### src/rtl/qspi_slave_mem_if.sv
// qspi_slave_mem_if: quad-SPI bus between the team QSPI master and the slave memory
// cs_n           : chip select, active-low, driven by the master
// mosi_0..mosi_3 : nibble from master, mosi_3 is the MSB
// miso_0..miso_3 : nibble from slave, miso_3 is the MSB
interface qspi_slave_mem_if;
  logic cs_n;
  logic mosi_0, mosi_1, mosi_2, mosi_3;
  logic miso_0, miso_1, miso_2, miso_3;
  modport master (output cs_n, mosi_0, mosi_1, mosi_2, mosi_3, input miso_0, miso_1, miso_2, miso_3);
  modport slave (input cs_n, mosi_0, mosi_1, mosi_2, mosi_3, output miso_0, miso_1, miso_2, miso_3);
endinterface

### src/rtl/qspi_slave_mem.sv
// qspi_slave_mem: quad-SPI slave backed by a byte-addressable register memory
// clk        : serial clock; negedge samples MOSI, posedge drives MISO
// reset      : asynchronous, active-high
// bus        : qspi_slave_mem_if.slave (cs_n, mosi_*, miso_*)
// wel        : write-enable latch
// frame_done : one-clk pulse after a frame carrying at least one full byte ends
// last_cmd   : last command byte fully received
module qspi_slave_mem #(
  parameter int ADDR_W = 4,
  parameter logic [7:0] ID_VALUE = 8'hA5
) (
  input  logic clk,
  input  logic reset,
  qspi_slave_mem_if.slave bus,
  output logic wel,
  output logic frame_done,
  output logic [7:0] last_cmd
);
  localparam int DEPTH = 1 << ADDR_W;
  typedef enum logic [2:0] {CMD, ADDR, WDATA, RDATA, ID, STATUS, IGNORE} state_t;
  state_t state_q, state_d;
  logic phase_q, got_q, wcmd_q, end_q, wel_q, done_q, out_en;
  logic [3:0] hi_q, lo_q, miso_q, nib;
  logic [7:0] byte_w, src, last_cmd_q;
  logic [ADDR_W-1:0] addr_q;
  logic [7:0] mem_q [DEPTH];
  always_comb begin
    nib = {bus.mosi_3, bus.mosi_2, bus.mosi_1, bus.mosi_0};
    byte_w = {hi_q, nib};
    state_d = (byte_w == 8'h02 || byte_w == 8'h03) ? ADDR :
              byte_w == 8'h9F ? ID : byte_w == 8'h05 ? STATUS : IGNORE;
    src = state_q == RDATA ? mem_q[addr_q] : state_q == ID ? ID_VALUE : {6'b0, wel_q, 1'b0};
    out_en = !bus.cs_n && (state_q == RDATA || state_q == ID || state_q == STATUS);
  end
  // Byte assembly and command FSM on the sampling edge. end_q marks the
  // negedge that closed a frame with at least one full byte.
  always_ff @(negedge clk or posedge reset) begin
    if (reset) begin
      state_q <= CMD;
      phase_q <= 1'b0;
      hi_q <= '0;
      addr_q <= '0;
      wel_q <= 1'b0;
      last_cmd_q <= '0;
      got_q <= 1'b0;
      wcmd_q <= 1'b0;
      end_q <= 1'b0;
      mem_q <= '{default: '0};
    end else if (bus.cs_n) begin
      end_q <= got_q;
      state_q <= CMD;
      phase_q <= 1'b0;
      got_q <= 1'b0;
      wcmd_q <= 1'b0;
      if (wcmd_q) wel_q <= 1'b0;
    end else begin
      end_q <= 1'b0;
      phase_q <= ~phase_q;
      if (!phase_q) hi_q <= nib;
      else
        case (state_q)
          CMD: begin
            last_cmd_q <= byte_w;
            got_q <= 1'b1;
            wcmd_q <= byte_w == 8'h02;
            state_q <= state_d;
            if (byte_w == 8'h06) wel_q <= 1'b1;
            else if (byte_w == 8'h04) wel_q <= 1'b0;
          end
          ADDR: begin
            addr_q <= byte_w[ADDR_W-1:0];
            state_q <= wcmd_q ? WDATA : RDATA;
          end
          WDATA: begin
            if (wel_q) mem_q[addr_q] <= byte_w;
            addr_q <= addr_q + ADDR_W'(1);
          end
          RDATA: addr_q <= addr_q + ADDR_W'(1);
          default: ;
        endcase
    end
  end
  // The slot's byte is captured on its first posedge (phase 0), so the low
  // nibble comes from the same snapshot even if memory changes meanwhile.
  always_ff @(posedge clk or posedge reset) begin
    if (reset) begin
      miso_q <= '0;
      lo_q <= '0;
      done_q <= 1'b0;
    end else begin
      done_q <= end_q;
      if (!out_en) miso_q <= '0;
      else if (!phase_q) {miso_q, lo_q} <= src;
      else miso_q <= lo_q;
    end
  end
  assign {bus.miso_3, bus.miso_2, bus.miso_1, bus.miso_0} = miso_q;
  assign wel = wel_q;
  assign frame_done = done_q;
  assign last_cmd = last_cmd_q;
endmodule

### src/flat_wrapper.sv
// flat-port wrapper written by rule: the top's interface ports become plain ports
module qspi_slave_mem_flat 
#(
  parameter int ADDR_W = 4,
  parameter logic [7:0] ID_VALUE = 8'hA5
)
  (clk, reset, wel, frame_done, last_cmd, bus_cs_n, bus_mosi_0, bus_mosi_1, bus_mosi_2, bus_mosi_3, bus_miso_0, bus_miso_1, bus_miso_2, bus_miso_3);
  qspi_slave_mem_if bus_i ();
  input  logic clk;
  input  logic reset;
  output logic wel;
  output logic frame_done;
  output logic [7:0] last_cmd;
  input wire logic [$bits(bus_i.cs_n)-1:0] bus_cs_n;
  input wire logic [$bits(bus_i.mosi_0)-1:0] bus_mosi_0;
  input wire logic [$bits(bus_i.mosi_1)-1:0] bus_mosi_1;
  input wire logic [$bits(bus_i.mosi_2)-1:0] bus_mosi_2;
  input wire logic [$bits(bus_i.mosi_3)-1:0] bus_mosi_3;
  output wire logic [$bits(bus_i.miso_0)-1:0] bus_miso_0;
  output wire logic [$bits(bus_i.miso_1)-1:0] bus_miso_1;
  output wire logic [$bits(bus_i.miso_2)-1:0] bus_miso_2;
  output wire logic [$bits(bus_i.miso_3)-1:0] bus_miso_3;
  assign bus_i.cs_n = bus_cs_n;
  assign bus_i.mosi_0 = bus_mosi_0;
  assign bus_i.mosi_1 = bus_mosi_1;
  assign bus_i.mosi_2 = bus_mosi_2;
  assign bus_i.mosi_3 = bus_mosi_3;
  assign bus_miso_0 = bus_i.miso_0;
  assign bus_miso_1 = bus_i.miso_1;
  assign bus_miso_2 = bus_i.miso_2;
  assign bus_miso_3 = bus_i.miso_3;
  qspi_slave_mem #(.ADDR_W(ADDR_W), .ID_VALUE(ID_VALUE)) u_core (.clk(clk), .reset(reset), .bus(bus_i), .wel(wel), .frame_done(frame_done), .last_cmd(last_cmd));
endmodule
### config.mk
export PLATFORM = ihp-sg13g2
export DESIGN_NAME = qspi_slave_mem_flat
export DESIGN_NICKNAME = d
export VERILOG_FILES = /design/src/rtl/qspi_slave_mem_if.sv /design/src/rtl/qspi_slave_mem.sv /design/src/flat_wrapper.sv
export SDC_FILE = /design/constraint.sdc
export NUM_CORES = 1
export LEC_CHECK = 0
export BUFFER_PORTS_ARGS = -buffer_cell sg13g2_buf_2
export CAP_MARGIN = 20
export CORE_UTILIZATION = 55
export CTS_CLUSTER_SIZE = 6
export DETAILED_ROUTE_END_ITERATION = 12
export PLACE_DENSITY = 0.8
export SLEW_MARGIN = 20
export SYNTH_ARGS = -nofsm -noshare
export SYNTH_HDL_FRONTEND = slang
export SYNTH_SLANG_ARGS = --single-unit
### constraint.sdc
create_clock -name clk -period 8.1 [get_ports clk]
set_input_delay 0.81 -clock clk [delete_from_list [all_inputs] [get_ports clk]]
set_output_delay 0.81 -clock clk [all_outputs]
set_load 0.01 [all_outputs]
==> results of run 1 <==
==> layout by cell type, fill, tap and decap left out, types with 2 or more instances in the layout <==
master / n
sg13g2_a21oi_1: 7
sg13g2_a221oi_1: 6
sg13g2_a22oi_1: 7
sg13g2_and2_1: 5
sg13g2_buf_1: 92
sg13g2_buf_16: 16
sg13g2_buf_2: 20
sg13g2_buf_8: 33
sg13g2_dfrbpq_1: 161
sg13g2_inv_1: 162
sg13g2_mux2_1: 147
sg13g2_mux4_1: 26
sg13g2_nand2_1: 41
sg13g2_nand2b_1: 9
sg13g2_nand3_1: 24
sg13g2_nand3b_1: 3
sg13g2_nand4_1: 8
sg13g2_nor2_1: 13
sg13g2_nor2b_1: 5
sg13g2_nor3_1: 2
sg13g2_nor4_1: 2
sg13g2_o21ai_1: 34
sg13g2_or2_1: 2
sg13g2_or3_1: 2
==> cells by family (layout without fill, tap and decap cells) <==
family | count (synthesis) | count (layout) | share of synthesized area, %
DFF | 161 | 161 | 57.3
AOI/OAI and AO/OA | 55 | 55 | 3.98
buffers and inverters | 68 | 323 | 4.50
muxes | 173 | 173 | 26.6
and+or+nand+nor | 119 | 119 | 7.57
==> final cells by class <==
class                           count  area [sq um]  share of cell area (%)
Sequential cell                   161          7890                    48.2
Inverter                            9          49.0                   0.299
Timing Repair Buffer              109           827                    5.05
Clock buffer                       52          1530                    9.32
Multi-Input combinational cell    347          5250                    32.1
Clock inverter                    153           833                    5.09
==> stage by stage <==
step	instances	hold slack (ps)
finish	831	279
global route	831	297
CTS	831	281
detailed placement	627	273
global placement	627	268
floorplan	576	260
==> routing by layer <==
| metal | GRT usage, % | routed length, microns | vias to the layer above |
|---|---|---|---|
| Metal4 | 0.275 | 1400 | 11 |
| Metal5 | 0 | 92 | - |
| Metal1 | - | - | 2737 |
| Metal3 | 15.3 | 11500 | 235 |
| Metal2 | 25.6 | 14000 | 2624 |
==> how the worst min path moves through the flow <==
stage / endpoint / slack, ps / depth (start not counted)
finish: u_core.end_q / 280 / 1
floorplan: u_core.end_q / 260 / 1
global placement: u_core.end_q / 270 / 1
detailed placement: u_core.end_q / 270 / 1
CTS: u_core.end_q / 280 / 1
global route: u_core.end_q / 300 / 1
==> power breakdown <==
group | internal [mW] | total [mW] | switching, mW
clock network | 0.650 | 1.05 | 0.396
registers | 1.12 | 1.14 | 0.0178
logic | 0.178 | 0.323 | 0.145
total | 1.95 | 2.50 | 0.559
==> state kept, by name, summed over array words and instances, names as in the netlist <==
signal and count:
u_core.lo_q 4, u_core.end_q 1, u_core.wcmd_q 1, u_core.miso_q 4, u_core.addr_q 4, u_core.mem_q 128
u_core.wel 1, u_core.phase_q 1, u_core.last_cmd 8, u_core.got_q 1, u_core.state_q 3, u_core.frame_done 1
u_core.hi_q 4
==> worst register-to-register path, stage delays in order, from the launching register on <==
cell	delay (ps)
sg13g2_dfrbpq_1	220
sg13g2_buf_1	180
sg13g2_buf_1	330
sg13g2_buf_1	400
sg13g2_nor2_1	230
sg13g2_nor2b_1	120
sg13g2_a221oi_1	120
sg13g2_a221oi_1	140
sg13g2_nor2_1	100
==> results.yml, run 1 <==
status:
  outcome: "finished, violations left"
  failing_checks: "max-fanout violations"
cts:
  cts_bufs_inserted: 49
  cts_resized: 0
  path_clk_slew_ps: 30
  post_cts.repair.setup_buffers: 0
  cts_htree_levels: 5
  cts_root_buffer: "sg13g2_buf_8"
  cts_tree: "built"
  cts_num_sinks: 161
  insertion_delay_ps: 420
  ctsHoldBuffers: 0
  clk_path_buf_depth: 3
yosys:
  avg_synthesized_cell_area_sq_um: 23.9
  synth_top_area_cell: "sg13g2_dfrbpq_1"
  synth_cell_type_count: 28
  netlist_area_sq_um: 13800
  syn_nets: 583
  postSynthRegisterBits: 161
  synth-main-ff-cell: "sg13g2_dfrbpq_1"
  postSynthCellCount: 576
  netlist_top_cells_count: "sg13g2_dfrbpq_1, sg13g2_mux2_1, sg13g2_nand2_1"
  ys_warn_count: 1
  post-synth-top-count-cell: "sg13g2_dfrbpq_1"
  synth_sequential_area_ratio_pct: 57.3
  leading_post_synthesis_cells_by_cell_area: "sg13g2_dfrbpq_1, sg13g2_mux2_1, sg13g2_mux4_1, sg13g2_o21ai_1, sg13g2_nand2_1"
  yosys.area.top_type_share_pct: 57.3
hold_path:
  min-delay-path-class: "flop to flop"
  min_from: "u_core.got_q"
grt:
  globalRouteTotalUtil_pct: 10.0
  grt_overflow_total: 0
  pin_count_of_the_biggest_net_entering_global_routing: 17
  antenna_found_initial: 0
  via_count_of_the_first_global_routing_pass: 5808
  grt_first_pass_wirelength_mm: 42.1
die:
  dieWidth_microns: 193
  die_height_microns: 193
  count_of_inserted_tapcells: 0
  initial_core_util_pct: 56.4
  rows: 41
  num_io_pins: 21
  floorplan.die_area_sq_um: 37300
  floorplan.core_area_sq_um: 24400
timing:
  slew_violations: 0
  finalWorstSetupSlack_ps: 2040
  finalSetupTns_ps: 0
  setup-violations-final: 0
  rsz_0062_raised_after_global_routing: "no"
  max_slew_headroom_pct: 82.8
  final-hold-violation-count: 0
  timing_worst_slew_pin_value_ps: 431
  number_of_max_fanout_violations_in_the_final_report: 1
  maximum_clock_skew_at_final_layout_ps: 55.5
place:
  gp_congestion: 0.474
  placed_area_sq_um: 14000
  dpl_hpwl_mm: 17.4
  io_buffer_count: 20
  place_worst_setup_slack_ps: 1850
routing:
  post_route_drc: 0
  drt_pass1_iterations: 4
  post_drt_via_cell_ratio: 6.75
  detail_route.iter0.violations: 336
  overall_via_count_from_detail_route: 5607
  detail_route.wl_per_cell_microns: 32.5
  postRouteWirelength_mm: 27.0
  post_detailed_route_count_of_antenna_violating_nets: 0
cells_and_area:
  drive_above_1_share_pct: 8.54
  num_antenna_cells: 0
  nNetsFinal: 836
  design_area_sq_um: 16400
  fillers: 1055
  area_delta_synth_final_pct: 19.0
  final_core_util_pct: 67.1
critical_path:
  slowest_stage: "sg13g2_buf_1"
  r2r-start: "u_core.addr_q[0]"
  arrival_ps: 6290
  type_of_the_worst_setup_path: "flop to flop"
  crit_cells: 8
  critPathMostFrequentCell: "sg13g2_buf_1"
  worstSetupEndpoint: "u_core.miso_q[3]"
  worst_setup_path_startpoint: "u_core.addr_q[0]"
  setup.worst_path.end_class: "flop"
  path_max_fanout: 8
  cp_slowest_stage_delay_ps: 400
  r2r_cells: 8
  rr_endpoint: "u_core.miso_q[3]"
  reg2reg_slack_ps: 2040
  crit_path_cell_trace: "buf_1, buf_1, buf_1, nor2_1, nor2b_1, a221oi_1, a221oi_1, nor2_1"
  timing.critical_path.max_delay_family: "buffers and inverters"
  cp.buffers_inverters: 3
  cp_data_required_time_ps: 8330
  cp-start-kind: "flop"
power:
  standby_leakage_power_nw: 627
  peakVddDrop_uv: 2050
  power_mw: 2.50
  power.density_cell_area_nw_per_um2: 153
job:
  maximum_capacitance_violations: 0
No activity file was read; power rests on OpenSTA's default activity.
==> run 2: changes to the inputs <==
--- a/config.mk
+++ b/config.mk
@@ -5,12 +5,13 @@
 export SDC_FILE = /design/constraint.sdc
 export NUM_CORES = 1
 export LEC_CHECK = 0
+export ABC_AREA = 1
 export BUFFER_PORTS_ARGS = -buffer_cell sg13g2_buf_2
 export CAP_MARGIN = 20
 export CORE_UTILIZATION = 55
 export CTS_CLUSTER_SIZE = 6
 export DETAILED_ROUTE_END_ITERATION = 12
-export PLACE_DENSITY = 0.8
+export PLACE_DENSITY = 0.83
 export SLEW_MARGIN = 20
 export SYNTH_ARGS = -nofsm -noshare
 export SYNTH_HDL_FRONTEND = slang
==> constraint.sdc (replaced) <==
create_clock -name clk -period 5 [get_ports clk]
set_input_delay 0.5 -clock clk [delete_from_list [all_inputs] [get_ports clk]]
set_output_delay 0.5 -clock clk [all_outputs]
set_load 0.01 [all_outputs]
==> run 2 against run 1 <==
Net effect: the run still ends with max-fanout violations unresolved; routed wire length up 5.9%; clock power rose by 61%; clock-buffer cell count is 1 lower; sequential power grew 61%; clock skew is 14 ps lower; via count is 26% higher; largest power group unchanged.
==> results.yml, run 2 <==
cells_and_area:
  num_antenna_cells: 0
  nNetsFinal: 1133
  design_area_sq_um: 16400
  drive_above_1_share_pct: 8.07
  area_delta_synth_final_pct: 17.6
  mostFrequentLayoutCell: "sg13g2_nand2_1"
  final_cell_count_no_fill: 1127
  register_with_the_highest_flop_count: "u_core.mem_q"
  flip_flop_count_of_the_largest_register_after_layout: 128
  layout.cells.most_common_list: "sg13g2_nand2_1, sg13g2_inv_1, sg13g2_dfrbpq_1"
die:
  dieWidth_microns: 194
  initial_core_util_pct: 56.7
  die_height_microns: 194
  floorplan.core_area_sq_um: 24500
  num_io_pins: 21
  floorplan.die_area_sq_um: 37600
  count_of_inserted_tapcells: 0
  rows: 41
yosys:
  synth_sequential_area_ratio_pct: 56.7
  netlist_area_sq_um: 13900
  postSynthCellCount: 862
  yosys.area.top_type_share_pct: 56.7
  synth_cell_type_count: 25
  postSynthRegisterBits: 161
  syn_nets: 869
  synth-main-ff-cell: "sg13g2_dfrbpq_1"
  netlist_top_cells_count: "sg13g2_nand2_1, sg13g2_dfrbpq_1, sg13g2_o21ai_1"
  post-synth-top-count-cell: "sg13g2_nand2_1"
  synth_top_area_cell: "sg13g2_dfrbpq_1"
  ys_warn_count: 1
  leading_post_synthesis_cells_by_cell_area: "sg13g2_dfrbpq_1, sg13g2_nand2_1, sg13g2_o21ai_1, sg13g2_nor2_1, sg13g2_nand3_1"
  avg_synthesized_cell_area_sq_um: 16.1
grt:
  pin_count_of_the_biggest_net_entering_global_routing: 17
  grt_first_pass_wirelength_mm: 44.4
  antenna_found_initial: 0
  grt_overflow_total: 0
  globalRouteTotalUtil_pct: 10.2
  via_count_of_the_first_global_routing_pass: 6766
timing:
  setup-violations-final: 0
  rsz_0062_raised_after_global_routing: "no"
  final-hold-violation-count: 0
  maximum_clock_skew_at_final_layout_ps: 41.6
  number_of_max_fanout_violations_in_the_final_report: 1
  finalSetupTns_ps: 0
  max_slew_headroom_pct: 86.0
  slew_violations: 0
  timing_worst_slew_pin_value_ps: 352
power:
  standby_leakage_power_nw: 620
  power.density_cell_area_nw_per_um2: 238
  peakVddDrop_uv: 2940
status:
  failing_checks: "max-fanout violations"
  outcome: "finished, violations left"
cts:
  ctsHoldBuffers: 0
  cts_num_sinks: 161
  path_clk_slew_ps: 30
  cts_htree_levels: 5
  cts_root_buffer: "sg13g2_buf_8"
  cts_bufs_inserted: 49
  cts_resized: 0
  insertion_delay_ps: 410
  cts_tree: "built"
  clk_path_buf_depth: 3
  post_cts.repair.setup_buffers: 0
hold_path:
  hold_depth: 2
  min-delay-path-class: "flop to flop"
  min_from: "u_core.got_q"
  min_to: "u_core.end_q"
place:
  placed_cells: 924
  dpl_hpwl_mm: 18.8
  gp_congestion: 0.468
  io_buffer_count: 20
  placed_area_sq_um: 14000
routing:
  overall_via_count_from_detail_route: 7091
  post_drt_via_cell_ratio: 6.29
  postRouteWirelength_mm: 28.6
  post_detailed_route_count_of_antenna_violating_nets: 0
  post_route_drc: 0
  detail_route.iter0.violations: 512
  drt_pass1_iterations: 5
  detail_route.wl_per_cell_microns: 25.4
critical_path:
  setup.worst_path.end_class: "flop"
  type_of_the_worst_setup_path: "flop to flop"
  r2r-start: "u_core.addr_q[1]"
  rr_endpoint: "u_core.miso_q[2]"
  reg2reg_slack_ps: 710
  path_max_fanout: 8
  r2r_cells: 11
  cp-start-kind: "flop"
  cp_data_required_time_ps: 5240
  arrival_ps: 4530
job:
  maximum_capacitance_violations: 0
[run 2: cell types whose count changed in the layout (fill, tap and decap cells not counted), sizes merged, moves of 4 or more]
cell / change
a221oi: -6
a21oi: +12
nor2: +55
and2: -4
a22oi: +24
mux4: -26
nand4: -7
o21ai: +122
buf: +13
inv: +27
mux2: -147
nand3: +23
nand2b: -8
nand2: +227
[run 2: worst max path at each step]
stage / start / to / depth (start not counted)
after floorplan: reset / u_core.addr_q[0] / 1
after global placement: bus_cs_n / u_core.mem_q[96] / 10
after detailed placement: bus_cs_n / u_core.mem_q[97] / 10
after CTS: u_core.addr_q[1] / u_core.miso_q[2] / 11
after global routing: u_core.addr_q[1] / u_core.miso_q[1] / 13
final: u_core.addr_q[1] / u_core.miso_q[2] / 11
[run 2: stage by stage]
step           hold WS, ps  setup WS, ps  power (mW)  utilization, %
6_report               282           714        3.90            66.7
5_1_grt                296           613        4.04            66.7
4_1_cts                288           791        3.88            66.7
3_5_place_dp           274           671        2.34            57.1
3_3_place_gp           264           737        2.34            57.1
2_1_floorplan          249           396        2.24               -
[run 2: critical path, cell delays in order (launching register included)]
cell and delay, ps:
sg13g2_dfrbpq_1 230, sg13g2_buf_1 200, sg13g2_nand2_2 160, sg13g2_inv_2 140
sg13g2_buf_1 200, sg13g2_buf_1 210, sg13g2_a22oi_1 100, sg13g2_a21oi_1 130
sg13g2_nor2_1 70, sg13g2_nand2_1 70, sg13g2_nand2_1 80, sg13g2_nand2_1 50
[run 2: per-layer routing]
metal   routed length (microns)  share of wire, %  track usage [%]  vias up
Metal3                    12000                42             15.7      381
Metal1                        -                 -                -     3519
Metal5                       73              0.26                0        -
Metal4                     2190               7.7            0.508       12
Metal2                    14400                50             25.8     3179
[run 2: logic make-up after synthesis]
kind of cell	share of synthesized area, %
AND/OR/NAND/NOR	21.6
AO/OA/AOI/OAI	14.0
flip-flops	56.7
buffers and inverters	7.54
XOR/XNOR	0.104
[run 2: layout make-up]
type	instances	area [sq um]
clock buffer	51	1520
sequential	161	7890
clock inverter	153	833
multi-input combinational	603	4970
inverter	36	214
timing repair buffer	123	936
fill	1134	8190
[run 2: power by group]
| part | internal (mW) | switching (mW) |
|---|---|---|
| Clock | 1.05 | 0.637 |
| Sequential | 1.81 | 0.0318 |
| Combinational | 0.0853 | 0.282 |
